## config.mk

```make
export PLATFORM = asap7
export DESIGN_NAME = complex_ram_2r1w_flat
export DESIGN_NICKNAME = d
export VERILOG_FILES = /design/src/rtl/complex_ram_2r1w_if.sv /design/src/rtl/complex_ram_2r1w.sv /design/src/flat_wrapper.sv
export SDC_FILE = /design/constraint.sdc
export NUM_CORES = 1
export LEC_CHECK = 0
export BUFFER_PORTS_ARGS = -buffer_cell BUFx2_ASAP7_75t_R
export CORE_MARGIN = 1.2
export CORE_UTILIZATION = 36
export CORNER = TC
export CTS_CLUSTER_DIAMETER = 10
export DETAILED_ROUTE_END_ITERATION = 7
export MAX_ROUTING_LAYER = M5
export PLACE_DENSITY = 0.61
export SYNTH_ARGS = -nofsm -noshare
export SYNTH_HDL_FRONTEND = slang
export SYNTH_SLANG_ARGS = --single-unit
```

## constraint.sdc

```tcl
# times in ps, capacitances in fF
create_clock -name clk -period 380 [get_ports clk]
set_clock_uncertainty 15 [all_clocks]
set_input_delay 38 -clock clk [delete_from_list [all_inputs] [get_ports clk]]
set_output_delay 38 -clock clk [all_outputs]
set_load 5 [all_outputs]
```

## src/rtl/complex_ram_2r1w_if.sv

```systemverilog
// Request/response bundle for the 2-read/1-write complex-sample RAM.
// master drives requests, slave (the RAM) returns read data and busy.
interface complex_ram_2r1w_if #(
   parameter int A_LEN = 5,
   parameter int W     = 16
);
   logic             we;
   logic [A_LEN-1:0] waddr;
   logic             wbitrev;
   logic [2*W-1:0]   wdata;
   logic             re1;
   logic [A_LEN-1:0] raddr1;
   logic [2*W-1:0]   rdata1;
   logic             re2;
   logic [A_LEN-1:0] raddr2;
   logic [2*W-1:0]   rdata2;
   logic             busy;

   modport master (
      output we, waddr, wbitrev, wdata, re1, raddr1, re2, raddr2,
      input  rdata1, rdata2, busy
   );

   modport slave (
      input  we, waddr, wbitrev, wdata, re1, raddr1, re2, raddr2,
      output rdata1, rdata2, busy
   );
endinterface

```

## src/rtl/complex_ram_2r1w.sv

```systemverilog
// Complex-sample RAM, two registered read ports and one write port with optional
// bit-reversed write addressing; zeroes itself after every reset before serving requests.
module complex_ram_2r1w #(
   parameter int DEPTH = 32,
   parameter int A_LEN = 5,
   parameter int W     = 16
) (
   input logic                clk,
   input logic                rst,
   complex_ram_2r1w_if.slave  bus
);
   localparam logic [A_LEN:0]   DEPTH_L = (A_LEN+1)'(DEPTH);
   localparam logic [A_LEN-1:0] LAST_L  = A_LEN'(DEPTH - 1);

   typedef enum logic {ST_CLEAR, ST_READY} state_e;

   state_e           state_q;
   logic [A_LEN-1:0] cnt_q;
   logic             busy_q;
   logic [2*W-1:0]   rdata1_q, rdata1_d;
   logic [2*W-1:0]   rdata2_q, rdata2_d;
   logic [2*W-1:0]   mem_q [DEPTH];

   logic [A_LEN-1:0] pa;
   logic             wr_ok;
   logic             mem_we;
   logic [A_LEN-1:0] mem_addr;
   logic [2*W-1:0]   mem_wdata;

   always_comb begin
      pa = bus.waddr;
      if (bus.wbitrev) begin
         for (int i = 0; i < A_LEN; i++) begin
            pa[i] = bus.waddr[A_LEN-1-i];
         end
      end
   end

   assign wr_ok = (state_q == ST_READY) && bus.we && ({1'b0, pa} < DEPTH_L);

   // The clear sequence and normal writes share the single memory write port.
   always_comb begin
      mem_we    = !rst && ((state_q == ST_CLEAR) || wr_ok);
      mem_addr  = (state_q == ST_CLEAR) ? cnt_q : pa;
      mem_wdata = (state_q == ST_CLEAR) ? '0 : bus.wdata;
   end

   // NOTE: the storage array has no reset term so it maps onto RAM macros;
   // zeroing is done by the clear sequence instead.
   always_ff @(posedge clk) begin
      if (mem_we) begin
         mem_q[mem_addr] <= mem_wdata;
      end
   end

   // Write-first: a read matching this edge's accepted write returns the new word.
   always_comb begin
      rdata1_d = rdata1_q;
      if (bus.re1) begin
         if (wr_ok && (bus.raddr1 == pa))            rdata1_d = bus.wdata;
         else if ({1'b0, bus.raddr1} < DEPTH_L)      rdata1_d = mem_q[bus.raddr1];
         else                                        rdata1_d = '0;
      end
   end

   always_comb begin
      rdata2_d = rdata2_q;
      if (bus.re2) begin
         if (wr_ok && (bus.raddr2 == pa))            rdata2_d = bus.wdata;
         else if ({1'b0, bus.raddr2} < DEPTH_L)      rdata2_d = mem_q[bus.raddr2];
         else                                        rdata2_d = '0;
      end
   end

   // NOTE: all state registers use non-blocking assignments so every flop
   // samples pre-edge values regardless of statement order.
   always_ff @(posedge clk) begin
      if (rst) begin
         state_q  <= ST_CLEAR;
         cnt_q    <= '0;
         busy_q   <= 1'b1;
         rdata1_q <= '0;
         rdata2_q <= '0;
      end else begin
         case (state_q)
            ST_CLEAR: begin
               cnt_q <= cnt_q + 1'b1;
               if (cnt_q == LAST_L) begin
                  state_q <= ST_READY;
                  busy_q  <= 1'b0;
               end
            end
            ST_READY: begin
               rdata1_q <= rdata1_d;
               rdata2_q <= rdata2_d;
            end
            default: state_q <= ST_CLEAR;
         endcase
      end
   end

   assign bus.rdata1 = rdata1_q;
   assign bus.rdata2 = rdata2_q;
   assign bus.busy   = busy_q;
endmodule
```

## src/flat_wrapper.sv

```systemverilog
// flat-port wrapper written by rule: the top's interface ports become plain ports
module complex_ram_2r1w_flat 
#(
   parameter int DEPTH = 32,
   parameter int A_LEN = 5,
   parameter int W     = 16
)
  (clk, rst, bus_we, bus_waddr, bus_wbitrev, bus_wdata, bus_re1, bus_raddr1, bus_re2, bus_raddr2, bus_rdata1, bus_rdata2, bus_busy);
  complex_ram_2r1w_if #(.A_LEN(A_LEN), .W(W)) bus_i ();
  input logic clk;
  input logic rst;
  input wire logic [$bits(bus_i.we)-1:0] bus_we;
  input wire logic [$bits(bus_i.waddr)-1:0] bus_waddr;
  input wire logic [$bits(bus_i.wbitrev)-1:0] bus_wbitrev;
  input wire logic [$bits(bus_i.wdata)-1:0] bus_wdata;
  input wire logic [$bits(bus_i.re1)-1:0] bus_re1;
  input wire logic [$bits(bus_i.raddr1)-1:0] bus_raddr1;
  input wire logic [$bits(bus_i.re2)-1:0] bus_re2;
  input wire logic [$bits(bus_i.raddr2)-1:0] bus_raddr2;
  output wire logic [$bits(bus_i.rdata1)-1:0] bus_rdata1;
  output wire logic [$bits(bus_i.rdata2)-1:0] bus_rdata2;
  output wire logic [$bits(bus_i.busy)-1:0] bus_busy;
  assign bus_i.we = bus_we;
  assign bus_i.waddr = bus_waddr;
  assign bus_i.wbitrev = bus_wbitrev;
  assign bus_i.wdata = bus_wdata;
  assign bus_i.re1 = bus_re1;
  assign bus_i.raddr1 = bus_raddr1;
  assign bus_i.re2 = bus_re2;
  assign bus_i.raddr2 = bus_raddr2;
  assign bus_rdata1 = bus_i.rdata1;
  assign bus_rdata2 = bus_i.rdata2;
  assign bus_busy = bus_i.busy;
  complex_ram_2r1w #(.DEPTH(DEPTH), .A_LEN(A_LEN), .W(W)) u_core (.clk(clk), .rst(rst), .bus(bus_i));
endmodule
```

# Word-level counts from Yosys, hierarchy flattened
# Memories as Yosys holds them, arrays and structs flattened. A register that Yosys moved wholly into a read port is not among the register bits.
# Index checks and enable logic that the tools add are counted.
# W data, S select, Z words.
# totals
elab_cells,21
ff_bits,7
mem_count,1
out_inout_bits,65
ramBits,1024
in_bits,53
# classes
bitwise,1
n_reduce_logical,7
addsub,1
muxes,7
n_eq_ne,1
# mem_list
memory,depth,word_bits,rd,rd_clocked_by_memory_dff,wr,line_no,rtl
u_core.mem_q,32,32,2,2,1,complex_ram_2r1w.sv:22,logic [2*W-1:0] mem_q [DEPTH];
# ops
op,count
$mux W32,1
$mux W5,2
$reduce_and A2 Y1,3
$add A5 B1 Y5 const B,1
$eq A5 B5 Y1 const B,1
$mux W1,4
$logic_and A1 B1 Y1,2
$logic_not A1 Y1,1
$logic_or A1 B1 Y1,1
$not A1 Y1,1

# Longest topological paths before layout
# Gate-level depths: netlist of the first run.
# depth
depth_word,5
ltp_mapped,10
depth_no_buf,7

# Worst setup path before layout of the first run
# OpenSTA, ideal clock, no wires.
# synth_timing
kind,flip-flop to flip-flop
startpoint,reg u_core.state_q
endpoint,"reg u_core.rdata1_q[1], in the netlist u_core.bus.rdata1[1], read port of u_core.mem_q"
required_time_ps,344.7
period_less_slack_ps,346.4
path_stages_with_launch,10
setup_time_ps,20.3
path_slack_ps,33.6
t_arrival_ps,311.1
path_cell_list,DFFHQNx1 BUFx12f INVx5 OR2x6 OA21x2 XNOR2x1 OR5x2 NOR2x2 BUFx3 AO221x2
# synth_between
elab_chain_len,1
# synth_rtl
element,line_no,rtl
from (decl),complex_ram_2r1w.sv:17,state_e state_q;
from (signal assigned),complex_ram_2r1w.sv:79,state_q <= ST_CLEAR;
from (signal assigned),complex_ram_2r1w.sv:89,state_q <= ST_READY;
from (signal assigned),complex_ram_2r1w.sv:97,default: state_q <= ST_CLEAR;
$reduce_and A2 Y1 (no source line),-,
to (decl),complex_ram_2r1w.sv:20,"logic [2*W-1:0] rdata1_q, rdata1_d;"
# Every way passes these cells.
# A chain may end at the register's enable or synchronous reset.

# Final worst setup path of the first run
# layout_timing
startpoint,reg u_core.state_q
endpoint,mem u_core.mem_q[29][26] (netlist name)
# layout_between
elab_chain_len,5
word_cells_on_any_way,8
# layout_rtl
element,line_no,rtl
$logic_and A1 B1 Y1 or $not A1 Y1 (tied branches),"complex_ram_2r1w.sv:39, complex_ram_2r1w.sv:43",
$logic_or A1 B1 Y1,complex_ram_2r1w.sv:43,mem_we = !rst && ((state_q == ST_CLEAR) || wr_ok);
$logic_and A1 B1 Y1,complex_ram_2r1w.sv:43,
$mux W1,complex_ram_2r1w.sv:51,if (mem_we) begin
$mux W1 (not written as such),complex_ram_2r1w.sv:52,mem_q[mem_addr] <= mem_wdata;
to (decl),complex_ram_2r1w.sv:22,
# Several ways; a longest one is shown, not always the timed one.

==> results of run 1 <==
## cells by family (layout without fill, tap and decap cells)
logic type	Yosys count	count (layout)	share of synthesized area, %
compound gates	2491	2491	30.1
flops	1095	1095	36.0
buf+inv	1131	1326	8.36
simple gates	2537	2537	25.3
xor+xnor	13	13	0.238
## worst max-delay path by stage
stage,to,start,slack [ps]
2_1_floorplan,u_core.bus.rdata1[1],u_core.state_q,34
6_report,u_core.mem_q[29][26],u_core.state_q,-3
3_3_place_gp,u_core.bus.rdata1[4],bus_raddr1[2],-22
5_1_grt,u_core.bus.rdata1[4],u_core.state_q,-7
3_5_place_dp,u_core.bus.rdata1[4],bus_wbitrev,-19
4_1_cts,u_core.bus.rdata1[13],u_core.state_q,-2
## worst max-delay path, delay by kind of cell (launching register included)
family	cells	cell delay, ps
and+or+nand+nor	4	123
buffers and inverters	4	87
AOI/OAI and AO/OA	2	59
DFF	1	58
## placed cells by master, fill, tap and decap left out, types with 77 or more instances in the layout
cell      synthesis  final
AO21x1         1509   1509
DFFHQNx1       1095   1095
NOR2x1         1052   1052
NAND2x1         636    636
AND2x2          519    502
OA211x2         497    497
INVx1           389    384
BUFx6f            8    267
BUFx3           153    256
BUFx2           573    254
AOI221x1        176    176
OR3x1           142    142
AO221x1         118    118
OR4x1            77     77
## registers in the layout (all words and copies together) (netlist names)
register           flops
u_core.bus.busy        1
u_core.bus.rdata1     32
u_core.bus.rdata2     32
u_core.cnt_q           5
u_core.mem_q        1024
u_core.state_q         1
## layer usage
| metal | vias up | GRT usage (%) | wire length [um] |
|---|---|---|---|
| M1 | 25207 | - | - |
| M2 | 40213 | 30.8 | 11200 |
| M3 | 5822 | 25.3 | 14100 |
| M4 | 443 | 3.37 | 4080 |
| M5 | 0 | 1.44 | 479 |
| M6 | 0 | - | 0 |
| M7 | - | - | 0 |
## power groups by stage
stage               Combinational, uW  Sequential [uW]  Clock (uW)
CTS                              1380             4050        3480
global route                     1450             4050        3590
floorplan                        1110             4120           0
finish                           1410             4050        3480
detailed placement               1350             4150           0
global placement                 1350             4150           0
## through the flow
stage | worst slack [ps] | power [uW]
floorplan | 33.6 | 5230
global placement | -22.5 | 5500
detailed placement | -19.0 | 5510
CTS | -2.35 | 8920
global route | -6.71 | 9090
finish | -2.82 | 8940
## final cells by class
type	count	area, um2	area share [%]
inverter	394	17.6	1.81
sequential	1095	319	32.8
clock inverter	28	4.91	0.505
tap	458	13.4	1.37
timing repair buffer	804	88.0	9.05
clock buffer	100	34.9	3.58
multi-input combinational	5041	495	50.9
## repair_timing
action,4_1_cts,5_1_grt
hold buffers,137,0
gates cloned,0,1
pin swaps,1,9
endpoints found under the setup margin,56,259
setup buffers,1,7
resized for setup,4,39
hold endpoints to repair,798,0
==> run_results.csv, run 1 <==
group,metric,value,unit
outcome,status,"finished with violations",
outcome,violations,"negative setup slack",
cells_and_area,fin_util,39.7,%
synth,synth_top_area_share,36.0,%
timing,relSlewSlack,53.6,%
global_routing,grt_start_max_net_pins,57,
power,internal_power,6640,uW
drt,routed_wl,29800,um
critical_path,start_kind,"flip-flop",
synth,synth_ff_type,"DFFHQNx1",
floorplan,die_h,52.0,um
critical_path,crit_path_top_delay_cell,"DFFHQNx1",
worst_hold_path,hold-path-endpoint,"u_core.bus.rdata2[12]",
cells_and_area,antenna_cells,0,
drt,viasPerCell,9.05,
power,combPwrFrac,15.7,%
timing,clock.fmax,2610,MHz
power,vdd_drop_max,4.62,mV
timing,fin_setup_tns,-8.04,ps
timing,fin_crit_sh,101,%
synth,synth.most_common_cell,"AO21x1",
clock_network,tritoncts,"built",
synth,ys_warn_count,1,
critical_path,r2r_setup_slack,-3,ps
critical_path,r2r_end,"u_core.mem_q[29][26]",
synth,yosys-top-cells-area,"DFFHQNx1 (36%), AO21x1 (15%), NOR2x1 (10%)",
timing,tightest_slew,148,ps
power,pwr_density_cell,9190,nW/um2
critical_path,cp.arrival,454,ps
drt,ant_nets,0,
critical_path,r2r_cells,10,
synth,synth.yosys.seq_area_share,36.0,%
placed_design,place_congestion,0.690,
synth,synth_fp_nets,7320,
drt,drt-pass1-iter-count,6,
drt,first_iter_violations,2023,
clock_network,path_clk_slew,15,ps
global_routing,grt_pass1_vias,58257,
power,clockPowerShare,39.0,%
global_routing,grt_usage,16.3,%
critical_path,cp-end-kind,"flip-flop",
placed_design,placed_cell_area,920,um2
floorplan,start_util,36.2,%
power,seq_power_share,45.3,%
drt,num_vias,71685,
critical_path,worstPathMaxFanout,20,
drt,wl_per_cell,3.76,um
floorplan,coreArea,2450,um2
timing,holdWs,20.2,ps
timing,setup_viol,10,
cells_and_area,area_growth,9.66,%
synth,synthTopCellsByCount,"AO21x1 (1509), DFFHQNx1 (1095), NOR2x1 (1052)",
floorplan,die_w,52.0,um
global_routing,grt_pass1_wl,40800,um
synth,syn_area,887,um2
synth,synth_cell_types,39,
critical_path,crit_type,"flip-flop to flip-flop",
cells_and_area,final_area,973,um2
job,maxCapViolCount,0,
timing,rsz0062_at_grt,"true",
floorplan,ios,118,
synth,ys_seq_elements,1095,
placed_design,placedCellCount,7647,
clock_network,cts.sinks,1095,
clock_network,clockBufferDepth,3,
floorplan,die-area,2710,um2
cells_and_area,final_nets,7459,
drt,drc_errors,0,
cells_and_area,finalNonFillerCells,7920,
synth,syn-instance-count,7267,
worst_hold_path,worstHoldPathType,"input port to flip-flop",
critical_path,crit_required,451,ps
synth,ys_async_sr_fraction,0,%
timing,final_hold_viol_count,0,
clock_network,cts_buffers,70,
power,p_sw,2300,uW
timing,period_needed,383,ps
cells_and_area,fillers,11320,
synth,syn_area_per_cell,0.122,um2
placed_design,io_buffer_count,117,
critical_path,cp_cell_sequence,"BUFx3 -> INVx5 -> BUFx3 -> NOR2x1 -> AO21x1 -> AND3x1 -> AND2x2 -> BUFx6f -> NOR2x1 -> AO21x1",
timing,maxSlewViolCount,0,
power,leakagePower,0.959,uW
global_routing,overflow,0,
synth,yosys.area.top_type,"DFFHQNx1",
worst_hold_path,min-delay-start,"bus_wdata[12]",
cells_and_area,layout-drive-gt1-share,28.3,%
power,netSwitchingFraction,25.7,%
clock_network,cts_root_buf,"BUFx16f",
worst_hold_path,worstHoldPathCells,5,
timing,layout_setup_ws,-2.82,ps
critical_path,cp_slowest_stage_delay,58,ps
floorplan,num_rows,183,
clock_network,clk_latency,100,ps
clock_network,htreeDepth,3,
critical_path,reg2reg_from,"u_core.state_q",
placed_design,hpwl,20300,um
Note: power is estimated with default switching activity, not from simulation.
==> run 2, diff against run 1 <==
--- a/config.mk
+++ b/config.mk
@@ -7,12 +7,12 @@
 export LEC_CHECK = 0
 export BUFFER_PORTS_ARGS = -buffer_cell BUFx2_ASAP7_75t_R
 export CORE_MARGIN = 1.2
-export CORE_UTILIZATION = 36
+export CORE_UTILIZATION = 48
 export CORNER = TC
 export CTS_CLUSTER_DIAMETER = 10
 export DETAILED_ROUTE_END_ITERATION = 7
 export MAX_ROUTING_LAYER = M5
-export PLACE_DENSITY = 0.61
+export PLACE_DENSITY = 0.74
 export SYNTH_ARGS = -nofsm -noshare
 export SYNTH_HDL_FRONTEND = slang
 export SYNTH_SLANG_ARGS = --single-unit
==> constraint.sdc (replaced) <==
# times in ps, capacitances in fF
create_clock -name clk -period 475 [get_ports clk]
set_clock_uncertainty 15 [all_clocks]
set_input_delay 47.5 -clock clk [delete_from_list [all_inputs] [get_ports clk]]
set_output_delay 47.5 -clock clk [all_outputs]
set_load 5 [all_outputs]
==> run 2 against run 1 <==
  * The run now ends clean
  * Global-route usage up 3.2 points
  * Cell count down 5.0%
  * Power down 24%
  * Non-clock buffer count down 317
  * Routed wire length down 9.4%
  * Fmax down 18%
  * Clock power down 28%
  * Sequential cell count unchanged
  * Worst hold slack worse by 7.4 ps
  * Clock-buffer cell count down 12
  * Worst setup slack better by 8.5 ps
  * Critical path type unchanged
  * Critical endpoint is now u_core.bus.rdata1[21]
  * Largest power group unchanged
==> run_results.csv, run 2 (same netlist as run 1, synthesis figures left out) <==
group,metric,value,unit
cells_and_area,final_common_cell,"AO21x1",
drt,drc_errors,0,
critical_path,cp.arrival,545,ps
outcome,status,"completed",
cells_and_area,layout-drive-gt1-share,24.9,%
timing,rsz0062_at_grt,"false",
global_routing,grt_pass1_wl,37600,um
critical_path,crit_required,550,ps
floorplan,start_util,48.4,%
cells_and_area,final_cell_mix,"AO21x1 (1509), DFFHQNx1 (1095), NOR2x1 (1052), NAND2x1 (636), AND2x2 (519)",
placed_design,placed_cell_area,880,um2
floorplan,die-area,2060,um2
timing,fin_crit_sh,98.8,%
clock_network,cts_buffers,60,
cells_and_area,largest_register_ffs,1024,
critical_path,cp-end-kind,"flip-flop",
drt,num_vias,69079,
power,leakagePower,0.865,uW
critical_path,start_kind,"flip-flop",
clock_network,cts_setup_buffers,0,
drt,drt-m2-wl,8490,um
job,maxCapViolCount,0,
cells_and_area,final_nets,7132,
clock_network,path_clk_slew,20,ps
timing,final_hold_viol_count,0,
drt,ant_nets,0,
drt,m3_length,13000,um
timing,clock.fmax,2130,MHz
drt,wl_per_cell,3.59,um
drt,viasPerCell,9.18,
timing,relSlewSlack,25.9,%
placed_design,io_buffer_count,117,
drt,first_iter_violations,2067,
drt,dr_wl_m4,4330,um
global_routing,grt_usage,19.5,%
placed_design,hpwl,16300,um
timing,period_needed,469,ps
global_routing,overflow,0,
timing,fin_setup_tns,0,ps
timing,setup_viol,0,
placed_design,place_congestion,0.715,
clock_network,clk_latency,103,ps
cells_and_area,antenna_cells,0,
cells_and_area,final_area,922,um2
floorplan,num_rows,158,
floorplan,coreArea,1830,um2
power,power.total,6770,uW
global_routing,grt_start_max_net_pins,95,
timing,layout_setup_ws,5.66,ps
power,pwr_density_cell,7340,nW/um2
power,vdd_drop_max,6.81,mV
clock_network,clockBufferDepth,3,
clock_network,tritoncts,"built",
floorplan,die_w,45.4,um
timing,tightest_slew,237,ps
clock_network,ctsHoldBuffers,127,
global_routing,grt_pass1_vias,57771,
critical_path,crit_type,"flip-flop to flip-flop",
drt,drt-pass1-iter-count,5,
clock_network,cts_root_buf,"BUFx16f",
floorplan,die_h,45.4,um
placed_design,pre_cts_ws,47.5,ps
clock_network,cts.repair.resized,0,
drt,routed_wl,27000,um
cells_and_area,area_growth,3.94,%
clock_network,cts.sinks,1095,
floorplan,ios,118,
worst_hold_path,worstHoldPathType,"input port to flip-flop",
cells_and_area,top_register,"u_core.mem_q",
clock_network,htreeDepth,2,
critical_path,worstPathMaxFanout,32,
timing,maxSlewViolCount,0,
-- run 2: cell count changes in the layout (fill, tap and decap cells not counted), sizes merged --
cell     before  now
CKINVDC       8    1
BUF         904  575
INV         414  413
-- run 2: area by class of cell --
cell class	instances	area (um2)
fillers	8762	909
multi-input cells	5041	494
flip-flops and latches	1095	319
repair buffers	487	47.1
clock buffers	88	30.7
inverters	394	17.6
well taps	396	11.5
clock inverters	20	2.16
-- run 2: metrics by stage --
stage | util, % | hold slack, ps | cells
5_1_grt | 50.3 | 6.13 | 7521
3_3_place_gp | 48.1 | 50.5 | 7286
3_5_place_dp | 48.1 | 50.5 | 7286
2_1_floorplan | - | 44.3 | 7267
4_1_cts | 50.3 | 0.0755 | 7521
6_report | 50.3 | 12.8 | 7521
-- run 2: routing by layer --
metal / part of all wire [%] / track usage [%] / vias to the layer above
M6: 0 / - / 0
M4: 16 / 4.32 / 678
M1: - / - / 24545
M5: 4.3 / 3.90 / 0
M3: 48 / 31.2 / 6188
M7: 0 / - / -
M2: 31 / 33.5 / 37668
-- run 2: worst max-delay path, cell delays in order (launching register included) --
cell,delay (ps)
DFFHQNx1,84
BUFx3,48
OAI21x1,36
XNOR2x2,42
OR5x2,62
BUFx3,59
AND4x1,38
AO221x2,35
BUFx2,19
-- run 2: worst paths after layout --
check / start / endpoint / slack [ps] / cells past startpoint
setup / recovery: u_core.state_q / u_core.bus.rdata1[21] / 6 / 8
hold / removal: bus_wdata[30] / u_core.bus.rdata2[30] / 13 / 6
hold reg to reg: u_core.bus.busy / u_core.bus.busy / 51 / 2
setup reg to reg: u_core.state_q / u_core.bus.rdata1[21] / 6 / 8
-- run 2: report_power, final --
part / internal [uW] / switching (uW)
sequential: 3050 / 181
clock: 1460 / 1030
combinational: 539 / 519
total: 5040 / 1730
==> run 3, diff against run 2 <==
--- a/config.mk
+++ b/config.mk
@@ -5,14 +5,16 @@
 export SDC_FILE = /design/constraint.sdc
 export NUM_CORES = 1
 export LEC_CHECK = 0
+export ABC_CLOCK_PERIOD_IN_PS = 475
 export BUFFER_PORTS_ARGS = -buffer_cell BUFx2_ASAP7_75t_R
 export CORE_MARGIN = 1.2
-export CORE_UTILIZATION = 48
+export CORE_UTILIZATION = 55
 export CORNER = TC
 export CTS_CLUSTER_DIAMETER = 10
 export DETAILED_ROUTE_END_ITERATION = 7
+export GPL_TIMING_DRIVEN = 0
 export MAX_ROUTING_LAYER = M5
-export PLACE_DENSITY = 0.74
+export PLACE_DENSITY = 0.82
 export SYNTH_ARGS = -nofsm -noshare
 export SYNTH_HDL_FRONTEND = slang
 export SYNTH_SLANG_ARGS = --single-unit
==> run 3 against run 2 <==
  * Sequential cell count did not move
  * Highest routed layer unchanged
  * Via count rose by 32%
  * Worst hold slack worse by 6.9 ps
  * Utilization increased by 8.7 points
  * Final area grew 2.6%
  * Critical path type unchanged
  * The run now ends with design-rule violations unresolved
  * Power is 0.46% lower
  * Cell count grew 6.6%
  * Clock power fell by 12%
  * Critical path depth increased by 2
  * Sequential share of layout area shrank 0.88 points
  * Die area down 12%
  * Non-clock buffer count rose by 523
==> run_results.csv, run 3 (same netlist as run 1, synthesis figures left out) <==
group,metric,value,unit
outcome,status,"finished with violations",
outcome,violations,"design-rule violations",
cells_and_area,final_nets,7655,
power,internal_power,4730,uW
critical_path,r2r_end,"u_core.bus.rdata1[30]",
placed_design,hpwl,32400,um
power,vdd_drop_max,3.79,mV
power,combPwrFrac,19.1,%
floorplan,die_h,42.6,um
power,netSwitchingFraction,29.8,%
drt,dr_wl_m4,12400,um
drt,num_vias,91297,
timing,period_needed,464,ps
placed_design,io_buffer_count,110,
critical_path,r2r_setup_slack,11,ps
cells_and_area,fillers,8130,
drt,ant_nets,0,
drt,viasPerCell,11.4,
timing,setup_viol,0,
cells_and_area,top_register,"u_core.mem_q",
clock_network,htreeDepth,2,
critical_path,reg2reg_from,"u_core.state_q",
worst_hold_path,hold-path-endpoint,"u_core.bus.rdata1[25]",
critical_path,worstPathMaxFanout,10,
critical_path,crit_type,"flip-flop to flip-flop",
cells_and_area,antenna_cells,0,
cells_and_area,area_growth,6.64,%
placed_design,placedCellCount,7748,
drt,drc_errors,11,
timing,rsz0062_at_grt,"false",
critical_path,start_kind,"flip-flop",
placed_design,place_congestion,1.03,
timing,fin_crit_sh,97.6,%
power,p_sw,2010,uW
placed_design,pre_cts_ws,-14.9,ps
critical_path,cp-end-kind,"flip-flop",
timing,clock.fmax,2160,MHz
clock_network,tritoncts,"built",
floorplan,die_w,42.6,um
worst_hold_path,worstHoldPathCells,6,
critical_path,cp.arrival,549,ps
timing,tightest_slew,146,ps
drt,first_iter_violations,4793,
critical_path,crit_required,560,ps
cells_and_area,final_common_cell,"AO21x1",
clock_network,clockBufferDepth,3,
timing,layout_setup_ws,11.3,ps
power,leakagePower,0.887,uW
clock_network,cts.sinks,1095,
worst_hold_path,min-delay-start,"bus_wdata[25]",
cells_and_area,finalNonFillerCells,8021,
floorplan,num_rows,148,
timing,relSlewSlack,54.4,%
power,pwr_density_cell,7130,nW/um2
timing,fin_setup_tns,0,ps
drt,m3_length,17500,um
worst_hold_path,worstHoldPathType,"input port to flip-flop",
global_routing,grt_pass1_vias,68231,
clock_network,cts_buffers,60,
clock_network,path_clk_slew,18,ps
floorplan,ios,118,
drt,drt-m2-wl,10300,um
floorplan,coreArea,1600,um2
drt,wl_per_cell,5.74,um
timing,final_hold_viol_count,0,
job,maxCapViolCount,0,
timing,maxSlewViolCount,0,
cells_and_area,largest_register_ffs,1024,
global_routing,overflow,0,
clock_network,cts_root_buf,"BUFx8",
drt,drt-pass1-iter-count,8,
critical_path,r2r_cells,10,
power,seq_power_share,48.2,%
floorplan,die-area,1810,um2
cells_and_area,layout-drive-gt1-share,29.9,%
power,clockPowerShare,32.7,%
global_routing,grt_start_max_net_pins,26,
drt,routed_wl,46000,um
floorplan,start_util,55.4,%
cells_and_area,final_cell_mix,"AO21x1 (1509), DFFHQNx1 (1095), NOR2x1 (1052), BUFx2 (850), NAND2x1 (636)",
power,power.total,6740,uW
global_routing,grt_usage,37.1,%
global_routing,grt_pass1_wl,57200,um
clock_network,clk_latency,126,ps
-- run 3: per-stage QoR --
stage	hold WS (ps)	util, %	area (um2)
final	5.92	59.1	946
after global placement	50.8	56.6	906
after floorplan	44.3	-	887
after CTS	0.424	59.1	946
after detailed placement	51.5	56.6	906
after global routing	3.91	59.1	946
-- run 3: power by group through the flow --
stage / logic, uW / clock network [uW] / registers [uW]
finish: 1290 / 2200 / 3250
global route: 1260 / 2230 / 3250
CTS: 1200 / 2160 / 3250
detailed placement: 1180 / 0 / 3340
global placement: 1170 / 0 / 3340
floorplan: 886 / 0 / 3300
-- run 3: worst max-delay path, cell delays in order, from the launching register on --
cell,delay (ps)
DFFHQNx1,61
BUFx12f,25
INVx5,12
OR2x6,31
OA21x2,27
XNOR2x1,24
OR5x2,82
NOR2x2,40
BUFx3,45
AO221x2,41
BUFx2,18
-- run 3: how the worst max path moves through the flow --
stage / start / to / cells after the start
5_1_grt: u_core.state_q / u_core.bus.rdata1[30] / 10
2_1_floorplan: u_core.state_q / u_core.bus.rdata1[1] / 9
3_3_place_gp: bus_raddr2[2] / u_core.bus.rdata2[24] / 9
3_5_place_dp: bus_raddr2[2] / u_core.bus.rdata2[27] / 9
4_1_cts: u_core.state_q / u_core.bus.rdata1[30] / 10
6_report: u_core.state_q / u_core.bus.rdata1[30] / 10
-- run 3: layer usage --
layer	share of wire, %	global-route usage, %	vias up
M1	-	-	25593
M2	22	49.2	45065
M3	38	49.0	14886
M4	27	28.0	5753
M5	13	16.9	0
M6	0	-	0
M7	0	-	-
-- run 3: layout make-up --
cell class / instances / area (um2) / share of cell area, %
Clock inverter: 20 / 3.22 / 0.341
Buffer: 737 / 56.8 / 6.01
Tap cell: 371 / 10.8 / 1.14
Sequential cell: 1095 / 319 / 33.8
Inverter: 394 / 17.4 / 1.84
Clock buffer: 90 / 25.0 / 2.64
Multi-Input combinational cell: 5041 / 494 / 52.2
Timing Repair Buffer: 273 / 19.9 / 2.10
-- run 3: what timing repair did --
action | CTS | global route
endpoints found under the hold margin | 544 | 0
gates resized for setup | 0 | 0
setup buffers | 0 | 0
hold buffers | 163 | 0
